<file path="config.mk">
export PLATFORM = asap7
export DESIGN_NAME = bf16_normalize_pack
export DESIGN_NICKNAME = d
export VERILOG_FILES = /design/src/rtl/bf16_pkg.sv /design/src/rtl/bf16_round_pack.sv /design/src/rtl/bf16_normalize_pack.sv
export SDC_FILE = /design/constraint.sdc
export NUM_CORES = 1
export LEC_CHECK = 0
export BUFFER_PORTS_ARGS = -buffer_cell BUFx4_ASAP7_75t_R
export CAP_MARGIN = 20
export CORE_ASPECT_RATIO = 1.1
export CORE_MARGIN = 1
export CORE_UTILIZATION = 50
export CORNER = WC
export DETAILED_ROUTE_END_ITERATION = 6
export HOLD_SLACK_MARGIN = 3.0
export PLACE_DENSITY = 0.77
export SYNTH_ARGS = -nofsm -noshare
export SYNTH_HDL_FRONTEND = slang
export SYNTH_SLANG_ARGS = --single-unit
export TNS_END_PERCENT = 30
</file>
<file path="constraint.sdc">
# times in ps, capacitances in fF
create_clock -name clk -period 500 [get_ports clk]
set_input_delay 25 -clock clk [delete_from_list [all_inputs] [get_ports clk]]
set_output_delay 25 -clock clk [all_outputs]
set_load 10 [all_outputs]
</file>
<file path="src/rtl/bf16_pkg.sv">
// Shared BF16 constants and the types passed between the normalize and
// round/pack stages of the multiplier back end.
package bf16_pkg;

  localparam int         BF16_BIAS     = 127;
  localparam logic [7:0] BF16_EXP_MAX  = 8'hFF;
  localparam int         BF16_FRAC_W   = 7;

  // Packed BF16 word as it appears on the output bus.
  typedef struct packed {
    logic                   sign;
    logic [7:0]             exp;
    logic [BF16_FRAC_W-1:0] frac;
  } bf16_t;

  // Stage-1 register contents: an 8-bit significand with its leading one at
  // bit 7, the two rounding bits and a 10-bit signed exponent wide enough to
  // hold every out-of-range value without wrapping.
  typedef struct packed {
    logic              sign;
    logic              zero;
    logic              inf;
    logic signed [9:0] e;
    logic [7:0]        m;
    logic              guard;
    logic              sticky;
  } norm_t;

endpackage

</file>
<file path="src/rtl/bf16_round_pack.sv">
// Round-to-nearest-even on a normalized significand, then pack to BF16 with
// saturation to Inf on overflow and flush-to-zero on underflow.
module bf16_round_pack
  import bf16_pkg::*;
(
  input  norm_t norm,
  output bf16_t result
);

  // Smallest exponent that no longer fits the 8-bit biased field.
  localparam logic signed [9:0] E_OVF = 10'(2 * BF16_BIAS + 1);

  logic                   round_up;
  logic [8:0]             mr_sum;
  logic signed [9:0]      e_adj;
  logic [BF16_FRAC_W-1:0] frac;

  // Round, renormalize on carry-out, then select Inf / zero / normal encoding.
  always_comb begin
    // NOTE: every output of a combinational block gets a default first so no
    // path can leave it unassigned, which would infer a latch.
    result   = '0;
    round_up = norm.guard && (norm.sticky || norm.m[0]);
    mr_sum   = {1'b0, norm.m} + {8'd0, round_up};

    // Rounding 0xFF up gives 0x100: the significand becomes 1.0 again and
    // the exponent absorbs the carry.
    if (mr_sum[8]) begin
      frac  = mr_sum[7:1];
      e_adj = norm.e + 10'sd1;
    end else begin
      frac  = mr_sum[6:0];
      e_adj = norm.e;
    end

    if (norm.inf || e_adj >= E_OVF) begin
      result = '{sign: norm.sign, exp: BF16_EXP_MAX, frac: '0};
    end else if (norm.zero || e_adj <= 10'sd0) begin
      result = '{sign: norm.sign, exp: '0, frac: '0};
    end else begin
      result = '{sign: norm.sign, exp: e_adj[7:0], frac: frac};
    end
  end

endmodule

</file>
<file path="src/rtl/bf16_normalize_pack.sv">
// BF16 multiplier back end: two-stage pipeline (normalize, round/pack) with a
// valid/ready handshake on each side and full one-per-cycle throughput.
module bf16_normalize_pack
  import bf16_pkg::*;
#(
  parameter int EXP_W  = 9,
  parameter int MANT_W = 16
) (
  input  logic              clk,
  input  logic              rst,
  input  logic              in_valid,
  output logic              in_ready,
  input  logic              prod_zero,
  input  logic              prod_inf,
  input  logic              prod_sign,
  input  logic [EXP_W-1:0]  prod_exp,
  input  logic [MANT_W-1:0] prod_mant,
  output logic              out_valid,
  input  logic              out_ready,
  output logic [15:0]       out_bf16
);

  logic              s1_valid;
  logic              s2_valid;
  logic              adv1;
  logic              adv2;
  logic signed [9:0] exp_ext;
  norm_t             s1_d;
  norm_t             s1_q;
  bf16_t             s2_d;

  // A stage may load when it is empty or its content moves on this cycle, so
  // a full pipe still accepts one item while the result drains.
  assign adv2      = !s2_valid || out_ready;
  assign adv1      = !s1_valid || adv2;
  assign in_ready  = adv1;
  assign out_valid = s2_valid;

  assign exp_ext = 10'($signed(prod_exp));

  // Normalize: the 8x8 product of 1.x significands has its leading one at
  // the top bit or the one below it.
  always_comb begin
    s1_d      = '0;
    s1_d.sign = prod_sign;
    s1_d.zero = prod_zero;
    s1_d.inf  = prod_inf;
    if (prod_mant[MANT_W-1]) begin
      s1_d.m      = prod_mant[MANT_W-1 -: 8];
      s1_d.guard  = prod_mant[MANT_W-9];
      s1_d.sticky = |prod_mant[MANT_W-10:0];
      s1_d.e      = exp_ext + 10'sd1;
    end else begin
      s1_d.m      = prod_mant[MANT_W-2 -: 8];
      s1_d.guard  = prod_mant[MANT_W-10];
      s1_d.sticky = |prod_mant[MANT_W-11:0];
      s1_d.e      = exp_ext;
    end
  end

  // Stage-1 occupancy; reset drops any in-flight item.
  always_ff @(posedge clk) begin
    // NOTE: sequential state uses non-blocking assignments so every register
    // samples pre-edge values regardless of statement or block order.
    if (rst) begin
      s1_valid <= 1'b0;
    end else if (adv1) begin
      s1_valid <= in_valid;
    end
  end

  // Stage-1 payload, captured only on an actual transfer.
  always_ff @(posedge clk) begin
    // NOTE: payload registers carry no reset; the valid bit alone decides
    // whether their contents mean anything.
    if (adv1 && in_valid) begin
      s1_q <= s1_d;
    end
  end

  bf16_round_pack u_round_pack (
    .norm   (s1_q),
    .result (s2_d)
  );

  // Output register: holds its word while the consumer stalls.
  always_ff @(posedge clk) begin
    if (rst) begin
      s2_valid <= 1'b0;
      out_bf16 <= 16'h0000;
    end else if (adv2) begin
      s2_valid <= s1_valid;
      if (s1_valid) begin
        out_bf16 <= s2_d;
      end
    end
  end

endmodule

</file>
<file path="asap7_excerpts/config.mk">
# From asap7/config.mk (excerpt)
# A value set with ?= is a default, which the design's own settings replace.
export DONT_USE_CELLS          = *x1p*_ASAP7* *xp*_ASAP7*
export DONT_USE_CELLS          += SDF* ICG*
export PLACE_DENSITY ?= 0.60
export MIN_ROUTING_LAYER       ?= M2
export MIN_CLK_ROUTING_LAYER   ?= M4
export MAX_ROUTING_LAYER       ?= M7
</file>
<file path="asap7_excerpts/tech.lef">
# From asap7/lef/asap7_tech_1x_201209.lef (excerpt)
LAYER M2
  TYPE ROUTING ;
  DIRECTION HORIZONTAL ;
  WIDTH 0.018 ;
  PITCH 0.045 0.036 ;
END M2
LAYER M3
  TYPE ROUTING ;
  DIRECTION VERTICAL ;
  PITCH 0.036 ;
  WIDTH 0.018 ;
END M3
LAYER M4
  TYPE ROUTING ;
  DIRECTION HORIZONTAL ;
  PITCH 0.048 ;
  WIDTH 0.024 ;
END M4
LAYER M5
  TYPE ROUTING ;
  DIRECTION VERTICAL ;
  PITCH 0.048 ;
  WIDTH 0.024 ;
END M5
LAYER M6
  TYPE ROUTING ;
  DIRECTION HORIZONTAL ;
  PITCH 0.064 ;
  WIDTH 0.032 ;
END M6
LAYER M7
  TYPE ROUTING ;
  DIRECTION VERTICAL ;
  PITCH 0.064 ;
  WIDTH 0.032 ;
  TYPE ROUTING ;
  DIRECTION VERTICAL ;
END M7
# From asap7/lef/asap7sc7p5t_28_R_1x_220121a.lef (excerpt)
SITE asap7sc7p5t
  CLASS CORE ;
  SIZE 0.054 BY 0.270 ;
END asap7sc7p5t
</file>
<file path="asap7_excerpts/setRC.tcl">
# From asap7/setRC.tcl (excerpt)
# Resistance in kohm and capacitance in fF, per um of wire. Final timing uses extracted values instead.
set_layer_rc -layer M2 -resistance 4.62311E-02 -capacitance 1.84542E-01
set_layer_rc -layer M3 -resistance 3.63251E-02 -capacitance 1.53955E-01
set_layer_rc -layer M4 -resistance 2.03083E-02 -capacitance 1.89434E-01
set_layer_rc -layer M5 -resistance 1.93005E-02 -capacitance 1.71593E-01
set_layer_rc -layer M6 -resistance 1.18619E-02 -capacitance 1.76146E-01
set_layer_rc -layer M7 -resistance 1.25311E-02 -capacitance 1.47030E-01
set_wire_rc -signal -resistance 3.23151E-02 -capacitance 1.73323E-01
set_wire_rc -clock -resistance 5.13971E-02 -capacitance 1.44549E-01
</file>
<file path="asap7_excerpts/cells.lib">
/* Excerpt of the cell library that the flow read, with its values unchanged. Cells: for some kinds
   of gate, the type with the most total area after synthesis of the first run. It also covers part
   of the worst setup path after synthesis of the first run. Some of that path's arcs have their
   delay table, with only the index points near the path's slews and loads. Units and nominal
   conditions, the same in each file, are given once. Other cells, attributes and tables are
   omitted. */
/* asap7/lib/NLDM/asap7sc7p5t_AO_RVT_SS_nldm_211120.lib.gz */
library (asap7sc7p5t_AO_RVT_SS_nldm_211120) {
  delay_model : table_lookup;
  capacitive_load_unit (1,ff);
  leakage_power_unit : "1pW";
  time_unit : "1ps";
  voltage_unit : "1V";
  nom_temperature : 100;
  nom_voltage : 0.63;
  operating_conditions (PVT_0P63V_100C) {
    process : 1;
    temperature : 100;
    voltage : 0.63;
  }
  cell (AOI21x1_ASAP7_75t_R) {
    area : 0.11664;
    leakage_power () {
      value : 1808.77;
    }
    pin (Y) {
      direction : output;
      function : "(!A1 * !B) + (!A2 * !B)";
      max_capacitance : 23.04;
    }
    pin (A1) {
      direction : input;
      capacitance : 1.02945;
    }
    pin (A2) {
      direction : input;
      capacitance : 0.885352;
    }
    pin (B) {
      direction : input;
      capacitance : 1.06635;
    }
  }
}
/* asap7/lib/NLDM/asap7sc7p5t_INVBUF_RVT_SS_nldm_220122.lib.gz */
library (asap7sc7p5t_INVBUF_RVT_SS_nldm_211120) {
  lu_table_template (delay_template_7x7_x1) {
    variable_1 : input_net_transition;
    variable_2 : total_output_net_capacitance;
  }
  cell (BUFx2_ASAP7_75t_R) {
    area : 0.0729;
    pin (Y) {
      direction : output;
      function : "A";
      max_capacitance : 92.16;
      timing () {
        related_pin : "A";
        timing_sense : positive_unate;
        timing_type : combinational;
        cell_rise (delay_template_7x7_x1) {
          index_1 ("20, 40");
          index_2 ("1.44, 2.88");
          values ( \
            "29.897, 35.1704", \
            "36.702, 41.9959" \
          );
        }
      }
    }
    pin (A) {
      direction : input;
      capacitance : 0.5065;
    }
  }
}
/* asap7/lib/NLDM/asap7sc7p5t_OA_RVT_SS_nldm_211120.lib.gz */
library (asap7sc7p5t_OA_RVT_SS_nldm_211120) {
  lu_table_template (delay_template_7x7_x1) {
    variable_1 : input_net_transition;
    variable_2 : total_output_net_capacitance;
  }
  cell (OA211x2_ASAP7_75t_R) {
    area : 0.11664;
    pin (Y) {
      direction : output;
      function : "(A1 * B * C) + (A2 * B * C)";
      max_capacitance : 92.16;
      timing () {
        related_pin : "A1";
        timing_sense : positive_unate;
        timing_type : combinational;
        cell_fall (delay_template_7x7_x1) {
          index_1 ("5, 10, 20");
          index_2 ("1.44, 2.88, 5.76");
          values ( \
            "48.7493, 54.8439, 64.547", \
            "49.9649, 56.0692, 65.7736", \
            "52.2261, 58.3237, 67.9616" \
          );
        }
      }
    }
    pin (A1) {
      direction : input;
      capacitance : 0.452518;
    }
    pin (A2) {
      direction : input;
      capacitance : 0.481403;
    }
    pin (B) {
      direction : input;
      capacitance : 0.364942;
    }
    pin (C) {
      direction : input;
      capacitance : 0.375156;
    }
  }
  cell (OA21x2_ASAP7_75t_R) {
    area : 0.10206;
    leakage_power () {
      value : 2495.68;
    }
    pin (Y) {
      direction : output;
      function : "(A1 * B) + (A2 * B)";
      max_capacitance : 92.16;
    }
    pin (A1) {
      direction : input;
      capacitance : 0.513005;
    }
    pin (A2) {
      direction : input;
      capacitance : 0.542924;
    }
    pin (B) {
      direction : input;
      capacitance : 0.531608;
    }
  }
}
/* asap7/lib/NLDM/asap7sc7p5t_SEQ_RVT_SS_nldm_220123.lib */
library (asap7sc7p5t_SEQ_RVT_SS_nldm_220123) {
  lu_table_template (delay_template_7x7) {
    variable_1 : input_net_transition;
    variable_2 : total_output_net_capacitance;
  }
  cell (DFFHQNx1_ASAP7_75t_R) {
    area : 0.2916;
    leakage_power () {
      value : 3148.24;
    }
    pin (QN) {
      direction : output;
      function : "IQN";
      max_capacitance : 46.08;
      timing () {
        related_pin : "CLK";
        timing_sense : non_unate;
        timing_type : rising_edge;
        cell_fall (delay_template_7x7) {
          index_1 ("5, 10");
          index_2 ("2.88, 5.76");
          values ( \
            "90.3294, 109.369", \
            "92.1511, 111.196" \
          );
        }
      }
    }
    pin (CLK) {
      direction : input;
      capacitance : 0.446638;
    }
    pin (D) {
      direction : input;
      capacitance : 0.524726;
    }
    ff (IQN,IQNN) {
      clocked_on : "CLK";
      next_state : "!D";
    }
  }
}
/* asap7/lib/NLDM/asap7sc7p5t_SIMPLE_RVT_SS_nldm_211120.lib.gz */
library (asap7sc7p5t_SIMPLE_RVT_SS_nldm_211120) {
  lu_table_template (delay_template_7x7_x1) {
    variable_1 : input_net_transition;
    variable_2 : total_output_net_capacitance;
  }
  cell (AND4x2_ASAP7_75t_R) {
    area : 0.11664;
    pin (Y) {
      direction : output;
      function : "(A * B * C * D)";
      max_capacitance : 92.16;
      timing () {
        related_pin : "D";
        timing_sense : positive_unate;
        timing_type : combinational;
        cell_rise (delay_template_7x7_x1) {
          index_1 ("20, 40");
          index_2 ("2.88, 5.76, 11.52");
          values ( \
            "62.7108, 74.7944, 95.4031", \
            "66.1273, 78.1732, 98.7874" \
          );
        }
      }
    }
    pin (A) {
      direction : input;
      capacitance : 0.551918;
    }
    pin (B) {
      direction : input;
      capacitance : 0.510145;
    }
    pin (C) {
      direction : input;
      capacitance : 0.506516;
    }
    pin (D) {
      direction : input;
      capacitance : 0.524189;
    }
  }
  cell (NAND2x1_ASAP7_75t_R) {
    area : 0.08748;
    leakage_power () {
      value : 1019.9;
    }
    pin (Y) {
      direction : output;
      function : "(!A) + (!B)";
      max_capacitance : 46.08;
    }
    pin (A) {
      direction : input;
      capacitance : 0.924899;
    }
    pin (B) {
      direction : input;
      capacitance : 0.924444;
    }
  }
}
</file>
# == The excerpt's cells in the synthesized netlist of the first run ==
# synth_cells_by_type
lib_cell,n,area_um2
DFFHQNx1,41,11.956
NAND2x1,22,1.925
AOI21x1,16,1.866
OA21x2,16,1.633
BUFx2,20,1.458
OA211x2,10,1.166
AND4x2,1,0.117
types not in the excerpt (23),140,14.026
all cells,266,34.146

# == Cell delays on the worst setup path before layout of the first run ==
# Ideal clock, no wire load.
# synth_path_start
path_kind,register to register
launch_clock_arrival_ps,0.0
# synth_path_arcs
lib_cell,pins,edges,input_slew_ps,fanout,load_fF,arc_delay_ps,t_out_ps
DFFHQNx1,CLK->QN,rise->fall,0.0,6,4.32,98.0,98.0
OR5x1,E->Y,fall->fall,68.3,1,1.12,84.4,182.4
BUFx6f,A->Y,fall->fall,30.9,8,5.82,36.0,218.4
OR3x1,B->Y,fall->fall,17.5,1,1.12,48.1,266.5
BUFx6f,A->Y,fall->fall,22.9,8,4.85,32.1,298.7
OA211x2,A1->Y,fall->fall,15.6,1,1.12,49.9,348.6
OAI22x1,A2->Y,fall->rise,23.0,1,0.52,19.2,367.7
AND4x2,D->Y,rise->rise,30.8,7,2.91,64.7,432.4
AO32x1,B1->Y,rise->rise,37.0,1,0.51,41.4,473.8
BUFx2,A->Y,rise->rise,21.6,1,0.52,27.1,500.8
# synth_path_end
t_arrival_ps,500.8
required_time_ps,472.4
slack_ps,-28.4

==> results of run 1 <==
-- power by group --
group,switching (mW),internal [mW],total [mW]
Sequential,0.00537,0.0836,0.0891
Clock,0.0246,0.0368,0.0614
Combinational,0.0282,0.0283,0.0569
-- state kept, by name (all words and copies together) (netlist names) --
name,count
out_bf16,16
out_valid,1
s1_q,23
s1_valid,1
-- cells in the mapped netlist (6+ instances only) --
master,n
DFFHQNx1,41
INVx1,34
NAND2x1,22
BUFx2,20
AOI21x1,16
OA21x2,16
OR3x1,12
AND2x2,11
OA211x2,10
AND3x1,9
OR4x1,9
AO32x1,8
AOI221x1,8
NOR2x1,8
XOR2x2,7
AO21x1,6
-- layer usage --
| metal | wire length (um) | track usage | vias up |
|---|---|---|---|
| M2 | 239 | 0.156 | 1302 |
| M7 | 0 | 0 | - |
| M1 | - | - | 1060 |
| M4 | 50 | 0.0261 | 19 |
| M3 | 280 | 0.138 | 105 |
| M5 | 19 | 0.0252 | 0 |
| M6 | 0 | 0 | 0 |
-- tightest hold or removal path: stages --
cell	delay (ps)
BUFx4	36
AOI21x1	15
OA21x2	29
AOI21x1	11
-- final cells by class --
class / count / area [sq um]
Clock buffer: 8 / 1.21
Fill cell: 372 / 22.3
Inverter: 34 / 1.49
Multi-Input combinational cell: 167 / 18.8
Sequential cell: 41 / 12.0
Tap cell: 62 / 1.81
Timing Repair Buffer: 88 / 7.93
-- logic make-up (layout without fill, tap and decap cells) --
group | count (synthesis) | in the layout | share of synthesized area
and+or+nand+nor | 85 | 85 | 0.233
AOI/OAI and AO/OA | 70 | 70 | 0.258
buffers and inverters | 58 | 130 | 0.102
DFF | 41 | 41 | 0.350
xor gates and xnor gates | 12 | 12 | 0.0564
-- how the worst max path moves through the flow --
stage / from / to / slack (ps) / cells after the start
2_1_floorplan: s1_q[1] / out_bf16[10] / -17 / 9
3_3_place_gp: s1_q[2] / out_bf16[14] / 2 / 7
6_report: s1_q[12] / out_bf16[11] / 10 / 6
3_5_place_dp: s1_q[2] / out_bf16[8] / -9 / 7
5_1_grt: s1_q[2] / out_bf16[11] / -1 / 6
4_1_cts: s1_q[2] / out_bf16[11] / 5 / 7
-- what timing repair did --
action,in CTS,in global routing
endpoints found under the setup margin,15,15
pin swaps,0,5
resized for setup,2,1
hold buffers,15,1
setup buffers,0,4
endpoints found under the hold margin,18,1
==> results.py, run 1 <==
metrics = {
    "worst_setup_path": {
        "critPathBufInv": 0,
        "cp-end-kind": "flip-flop",
        "path_delay_family": "compound AO/OA/AOI/OAI gates",
        "r2r_start": "s1_q[12]",
        "start_kind": "flip-flop",
        "critPathMaxStageDelay_ps": 105,
        "path_cells": "OR5x1 -> OR4x1 -> OA21x2 -> OA211x2 -> AO32x2 -> AOI221x1",
        "timing.rr.end": "out_bf16[11]",
        "critical_path_class": "reg -> reg",
        "r2r_cells": 6,
        "ff2ff_setup_slack_ps": 10,
        "crit_required_ps": 558,
        "cp_max_fo": 8,
        "critPathSlowestCell": "DFFHQNx1",
        "arrival_ps": 547,
    },
    "power_and_ir_drop": {
        "power_uw": 207,
        "powerDensity_mw_per_mm2": 4800,
        "leakage_nw": 513,
        "irDropWorstVdd_mv": 1.27,
    },
    "floorplan": {
        "fp-row-count": 31,
        "dieHeight_um": 10.7,
        "io_pins": 50,
        "die_w_um": 9.88,
        "core_sq_um": 65.5,
        "start_util": 0.521,
        "die_area_sq_um": 105,
    },
    "finish": {
        "final_common_cell": "BUFx4",
        "fin_util": 0.660,
        "final_area_sq_um": 43.2,
        "instances_no_fill": 400,
        "nets": 369,
        "drive_gt1_frac": 0.459,
        "final_cell_mix": "BUFx4 (49), BUFx2 (42), DFFHQNx1 (41)",
        "syn2layout_area_growth_pct": 26.6,
        "diodes": 0,
    },
    "worst_hold_path": {
        "hp-start": "prod_exp[4]",
        "hold_class": "in -> reg",
        "holdPathEnd": "s1_q[15]",
        "hold_depth": 4,
    },
    "placed_design": {
        "placed_area_sq_um": 40.4,
        "place_hpwl_um": 458,
        "placed_cells": 372,
        "place_ws_ps": -8.60,
        "gp_congestion": 0.559,
        "port_buffers": 49,
    },
    "clocking": {
        "cts-root-buf": "BUFx2",
        "cts_buffer_depth": 2,
        "cts_tree": "built",
        "clk_pin_slew_ps": 56,
        "clock_latency_ps": 82,
        "htreeDepth": 2,
        "cts_buffers": 5,
        "numClockSinks": 41,
    },
    "sta": {
        "drv_slew": 0,
        "finalWorstSetupSlack_ps": 10.5,
        "worst_slew_pin_slew_ps": 132,
        "hold_ws_ps": 6.12,
        "period_needed_ps": 490,
        "maxSlewHeadroom": 0.589,
        "setup_viol": 0,
        "clock_skew_ps": 9.50,
        "hold_viol": 0,
        "fin_crit_sh": 0.979,
        "max_freq_mhz": 2040,
        "setup-tns-final_ps": 0,
    },
    "routing": {
        "vias": 2486,
        "viasPerCell": 6.22,
        "ant_nets": 0,
        "routed_wl_um": 589,
        "drt_iter0_drc": 38,
        "wire_per_inst_um": 1.47,
        "drc": 0,
        "first_pass_iters": 3,
    },
    "run": {
        "drv_cap": 0,
    },
    "synth": {
        "ys_seq_elements": 41,
        "synth_area_sq_um": 34.1,
        "yosysTopAreaCell": "DFFHQNx1",
        "syn_inst": 266,
        "postSynthAreaPerCell_sq_um": 0.128,
        "ys.flop_type": "DFFHQNx1",
        "synthArstFlopShare": 0,
        "yosysWarnings": 1,
        "syn_nets": 298,
        "ys_seq_area_frac": 0.350,
        "ys_types": 30,
        "synth_top_area_share": 0.350,
        "synthTopCellsByArea": "DFFHQNx1 (35%), NAND2x1 (5.6%), AOI21x1 (5.5%), AOI221x1 (4.8%), OA21x2 (4.8%)",
    },
    "grt": {
        "grt_pass1_vias": 2344,
        "track_usage": 0.0708,
        "grt_pass1_wl_um": 987,
        "grt_overflow": 0,
        "grt_max_degree": 23,
    },
    "status": {
        "status": "complete, no violations",
    },
}
Note: power is estimated with default switching activity, not from simulation.
==> inputs of run 2 (changes only) <==
PLACE_DENSITY = 0.74   (was 0.77)
clock period = 595 ps   (was 500 ps; I/O delays follow)
==> run 2 against run 1 <==
  * Sequential share of layout area grew 1.8 points
  * Hold slack gained 2.8 ps
  * Largest power group unchanged
  * Critical path type unchanged
  * Routed wire length shrank 4.8%
==> results.py, run 2 (synthesized netlist as in run 1, its figures left out) <==
metrics = {
    "worst_setup_path": {
        "arrival_ps": 615,
        "critPathSlowestCell": "OR5x1",
        "crit_required_ps": 651,
        "cp_max_fo": 8,
        "critPathMaxStageDelay_ps": 118,
        "start_kind": "flip-flop",
        "cp-end-kind": "flip-flop",
        "critical_path_class": "reg -> reg",
        "path_delay_family": "simple AND/OR/NAND/NOR gates",
        "path_cells": "OR5x1 -> OR3x1 -> OR4x1 -> AO211x2 -> AO32x1 -> AOI221x1",
        "critPathBufInv": 0,
        "path_depth": 6,
        "r2r_cells": 6,
    },
    "clocking": {
        "cts_buffers": 5,
        "cts-root-buf": "BUFx2",
        "cts_resized": 0,
        "clk_pin_slew_ps": 54,
        "cts_buffer_depth": 2,
        "clock_latency_ps": 79,
        "holdBufCountCts": 6,
        "post-cts-setup-buffer-count": 0,
        "cts_tree": "built",
        "htreeDepth": 2,
        "numClockSinks": 41,
    },
    "power_and_ir_drop": {
        "power_uw": 149,
        "powerDensity_mw_per_mm2": 3660,
        "irDropWorstVdd_mv": 0.853,
        "leakage_nw": 465,
    },
    "finish": {
        "fillers": 370,
        "syn2layout_area_growth_pct": 19.0,
        "nets": 345,
        "final_cell_mix": "BUFx4 (49), DFFHQNx1 (41), INVx1 (34)",
        "final_area_sq_um": 40.6,
        "final_common_cell": "BUFx4",
        "reg_top3": "s1_q (23), out_bf16 (16)",
        "drive_gt1_frac": 0.411,
        "largest_reg_flops": 23,
        "diodes": 0,
        "top_register": "s1_q",
    },
    "sta": {
        "rsz0062_at_grt": "no",
        "maxSlewHeadroom": 0.478,
        "fin_crit_sh": 0.940,
        "drv_slew": 0,
        "setup-tns-final_ps": 0,
        "hold_ws_ps": 8.87,
        "setup_viol": 0,
        "max_freq_mhz": 1790,
        "hold_viol": 0,
        "period_needed_ps": 559,
        "clock_skew_ps": 7.35,
        "worst_slew_pin_slew_ps": 167,
    },
    "grt": {
        "grt_pass1_wl_um": 957,
        "grt_pass1_vias": 2254,
        "grt_overflow": 0,
        "track_usage": 0.0686,
        "grt_max_degree": 23,
    },
    "floorplan": {
        "fp-row-count": 31,
        "core_sq_um": 65.5,
        "die_area_sq_um": 105,
        "io_pins": 50,
        "start_util": 0.521,
        "dieHeight_um": 10.7,
        "die_w_um": 9.88,
    },
    "worst_hold_path": {
        "hold_depth": 3,
        "hold_class": "in -> reg",
    },
    "placed_design": {
        "port_buffers": 49,
        "placed_area_sq_um": 39.4,
        "gp_congestion": 0.520,
        "place_hpwl_um": 453,
    },
    "routing": {
        "viasPerCell": 6.30,
        "first_pass_iters": 4,
        "ant_nets": 0,
        "drc": 0,
        "routed_wl_um": 561,
        "wire_per_inst_um": 1.49,
        "vias": 2367,
        "drt_iter0_drc": 49,
    },
    "status": {
        "status": "complete, no violations",
    },
    "run": {
        "drv_cap": 0,
    },
}
-- run 2: path summary, 6_finish.rpt --
kind	start	endpoint	slack, ps
worst min register to register	s1_q[5]	s1_q[5]	85
worst max-delay path	s1_q[5]	out_bf16[11]	36
worst min-delay path	rst	out_bf16[13]	9
worst max register to register	s1_q[5]	out_bf16[11]	36
-- run 2: through the flow --
stage | std cells | setup WS [ps] | util
detailed placement | 359 | 45.8 | 0.601
global placement | 359 | 56.6 | 0.601
CTS | 373 | 35.2 | 0.616
floorplan | 266 | 66.6 | -
global route | 376 | 15.5 | 0.620
finish | 376 | 35.6 | 0.620
-- run 2: metal layers --
layer | routed length [um] | vias to the layer above | share of wire | global-route usage
M7 | 0 | - | 0 | 0
M6 | 0 | 0 | 0 | 0
M5 | 17 | 0 | 0.030 | 0.0268
M4 | 49 | 18 | 0.087 | 0.0276
M3 | 257 | 103 | 0.46 | 0.128
M2 | 236 | 1233 | 0.42 | 0.154
M1 | - | 1013 | - | -
-- run 2: where the power goes --
part | leakage [nW] | internal [mW] | switching [mW]
clock | 7.54 | 0.0105 | 0.0191
combinational | 335 | 0.0212 | 0.0210
sequential | 122 | 0.0703 | 0.00604
total | 465 | 0.102 | 0.0461
-- run 2: layout make-up --
class                           instances  area [sq um]  area share
Clock buffer                            8         0.583      0.0144
Inverter                               34          1.49      0.0366
Multi-Input combinational cell        167          18.7       0.460
Sequential cell                        41          12.0       0.294
Tap cell                               62          1.81      0.0445
Timing Repair Buffer                   64          6.09       0.150
-- run 2: worst min-delay path, stage by stage --
cell and delay [ps]:
BUFx2 19, BUFx4 43, AOI221x1 22
==> inputs of run 3 (changes only) <==
CTS_BUF_LIST = BUFx8_ASAP7_75t_R   (was unset)
==> run 3 against run 2 <==
  * Flip-flop and latch count did not move
  * Critical endpoint unchanged
  * Clock power up 45%
  * Utilization shrank 0.24 points
  * Via count shrank 0.63%
==> results.py, run 3 (synthesized netlist as in run 1, its figures left out) <==
metrics = {
    "status": {
        "status": "complete, no violations",
    },
    "worst_setup_path": {
        "crit_required_ps": 638,
        "cp_max_fo": 8,
        "arrival_ps": 598,
        "start_kind": "flip-flop",
        "critical_path_class": "reg -> reg",
        "r2r_cells": 6,
        "cp-end-kind": "flip-flop",
    },
    "finish": {
        "final_cell_mix": "BUFx4 (49), DFFHQNx1 (41), INVx1 (37)",
        "top_register": "s1_q",
        "seqCellArea_sq_um": 12.0,
        "drive_gt1_frac": 0.386,
        "fillers": 371,
        "final_common_cell": "BUFx4",
        "largest_reg_flops": 23,
        "multi_input_area_sq_um": 18.7,
        "syn2layout_area_growth_pct": 18.5,
        "diodes": 0,
        "reg_top3": "s1_q (23), out_bf16 (16)",
        "instances_no_fill": 368,
        "nets": 337,
    },
    "power_and_ir_drop": {
        "power_frac_comb": 0.259,
        "irDropWorstVdd_mv": 1.46,
        "powerDensity_mw_per_mm2": 4000,
        "p_sw_frac": 0.288,
        "p_int_uw": 115,
        "seq_power_share": 0.476,
        "clockPowerShare": 0.265,
        "switchingPower_uw": 46.6,
        "leakage_nw": 467,
    },
    "grt": {
        "grt_pass1_vias": 2225,
        "grt_overflow": 0,
        "grt_pass1_wl_um": 949,
        "track_usage": 0.0677,
        "grt_max_degree": 23,
    },
    "sta": {
        "maxSlewHeadroom": 0.478,
        "setup_viol": 0,
        "setup-tns-final_ps": 0,
        "fin_crit_sh": 0.934,
        "worst_slew_pin_slew_ps": 167,
        "rsz0062_at_grt": "no",
        "clock_skew_ps": 3.05,
        "hold_viol": 0,
        "period_needed_ps": 556,
        "max_freq_mhz": 1800,
        "drv_slew": 0,
    },
    "worst_hold_path": {
        "hold_depth": 2,
        "hold_class": "in -> reg",
    },
    "floorplan": {
        "io_pins": 50,
        "fp-row-count": 31,
        "start_util": 0.521,
        "die_w_um": 9.88,
        "dieHeight_um": 10.7,
        "core_sq_um": 65.5,
        "die_area_sq_um": 105,
    },
    "clocking": {
        "cts-root-buf": "BUFx8",
        "clock_latency_ps": 67,
        "cts_buffers": 5,
        "cts_buffer_depth": 2,
        "post-cts-setup-buffer-count": 0,
        "clk_pin_slew_ps": 23,
        "htreeDepth": 2,
        "numClockSinks": 41,
        "cts_tree": "built",
    },
    "placed_design": {
        "place_hpwl_um": 453,
        "port_buffers": 49,
        "gp_congestion": 0.520,
        "placed_cells": 359,
    },
    "run": {
        "drv_cap": 0,
    },
    "routing": {
        "ant_nets": 0,
        "vias": 2352,
        "first_pass_iters": 4,
        "routed_wl_um": 557,
        "wl_m2_um": 233,
        "viasPerCell": 6.39,
        "wire_per_inst_um": 1.51,
        "wl_m4_um": 49,
        "wl_m3_um": 256,
        "drc": 0,
        "drt_iter0_drc": 44,
    },
}
[run 3: worst paths after layout]
check	from	to	slack, ps
setup / recovery	s1_q[5]	out_bf16[11]	39
hold / removal	prod_inf	s1_q[20]	7
setup reg to reg	s1_q[5]	out_bf16[11]	39
hold reg to reg	s1_q[5]	s1_q[5]	86
[run 3: stage by stage]
stage | utilization | total power [mW] | hold slack (ps) | instance area (sq um) | worst slack, ps
CTS | 0.617 | 0.163 | 7.31 | 40.5 | 44.3
detailed placement | 0.601 | 0.121 | 74.0 | 39.4 | 45.8
finish | 0.617 | 0.162 | 7.01 | 40.5 | 39.5
global placement | 0.601 | 0.121 | 74.3 | 39.4 | 56.6
floorplan | - | 0.112 | 37.3 | 34.1 | 66.6
global route | 0.617 | 0.167 | 6.03 | 40.5 | 25.7
[run 3: area by class of cell]
type                    instances  share of cell area
multi-input cells             167               0.462
flip-flops and latches         41               0.295
repair buffers                 56               0.136
well taps                      62              0.0447
inverters                      34              0.0368
clock buffers                   5              0.0216
clock inverters                 3             0.00324
[run 3: what timing repair did]
item                                    in CTS  in global routing
gates resized for setup                      0                  0
endpoints found under the setup margin       0                  0
hold buffers                                 1                  0
endpoints found under the hold margin        1                  0
[run 3: critical path, stage by stage (launching register included)]
cell and delay, ps:
DFFHQNx1 93, OR5x1 118, OR3x1 89, OR4x1 71
AO211x2 40, AO32x1 83, AOI221x1 33
[run 3: power groups by stage]
stage          Sequential [mW]  Combinational (mW)  Clock (mW)
2_1_floorplan           0.0775              0.0341           0
3_3_place_gp            0.0789              0.0416           0
3_5_place_dp            0.0790              0.0419           0
4_1_cts                 0.0771              0.0420      0.0435
5_1_grt                 0.0776              0.0437      0.0452
6_report                0.0771              0.0418      0.0429
[run 3: metal layers]
layer,share of wire,vias up,global-route usage
M1,-,997,-
M2,0.42,1235,0.155
M6,0,0,0
M5,0.032,0,0.0244
M7,0,-,0
M4,0.088,18,0.0276
M3,0.46,102,0.125
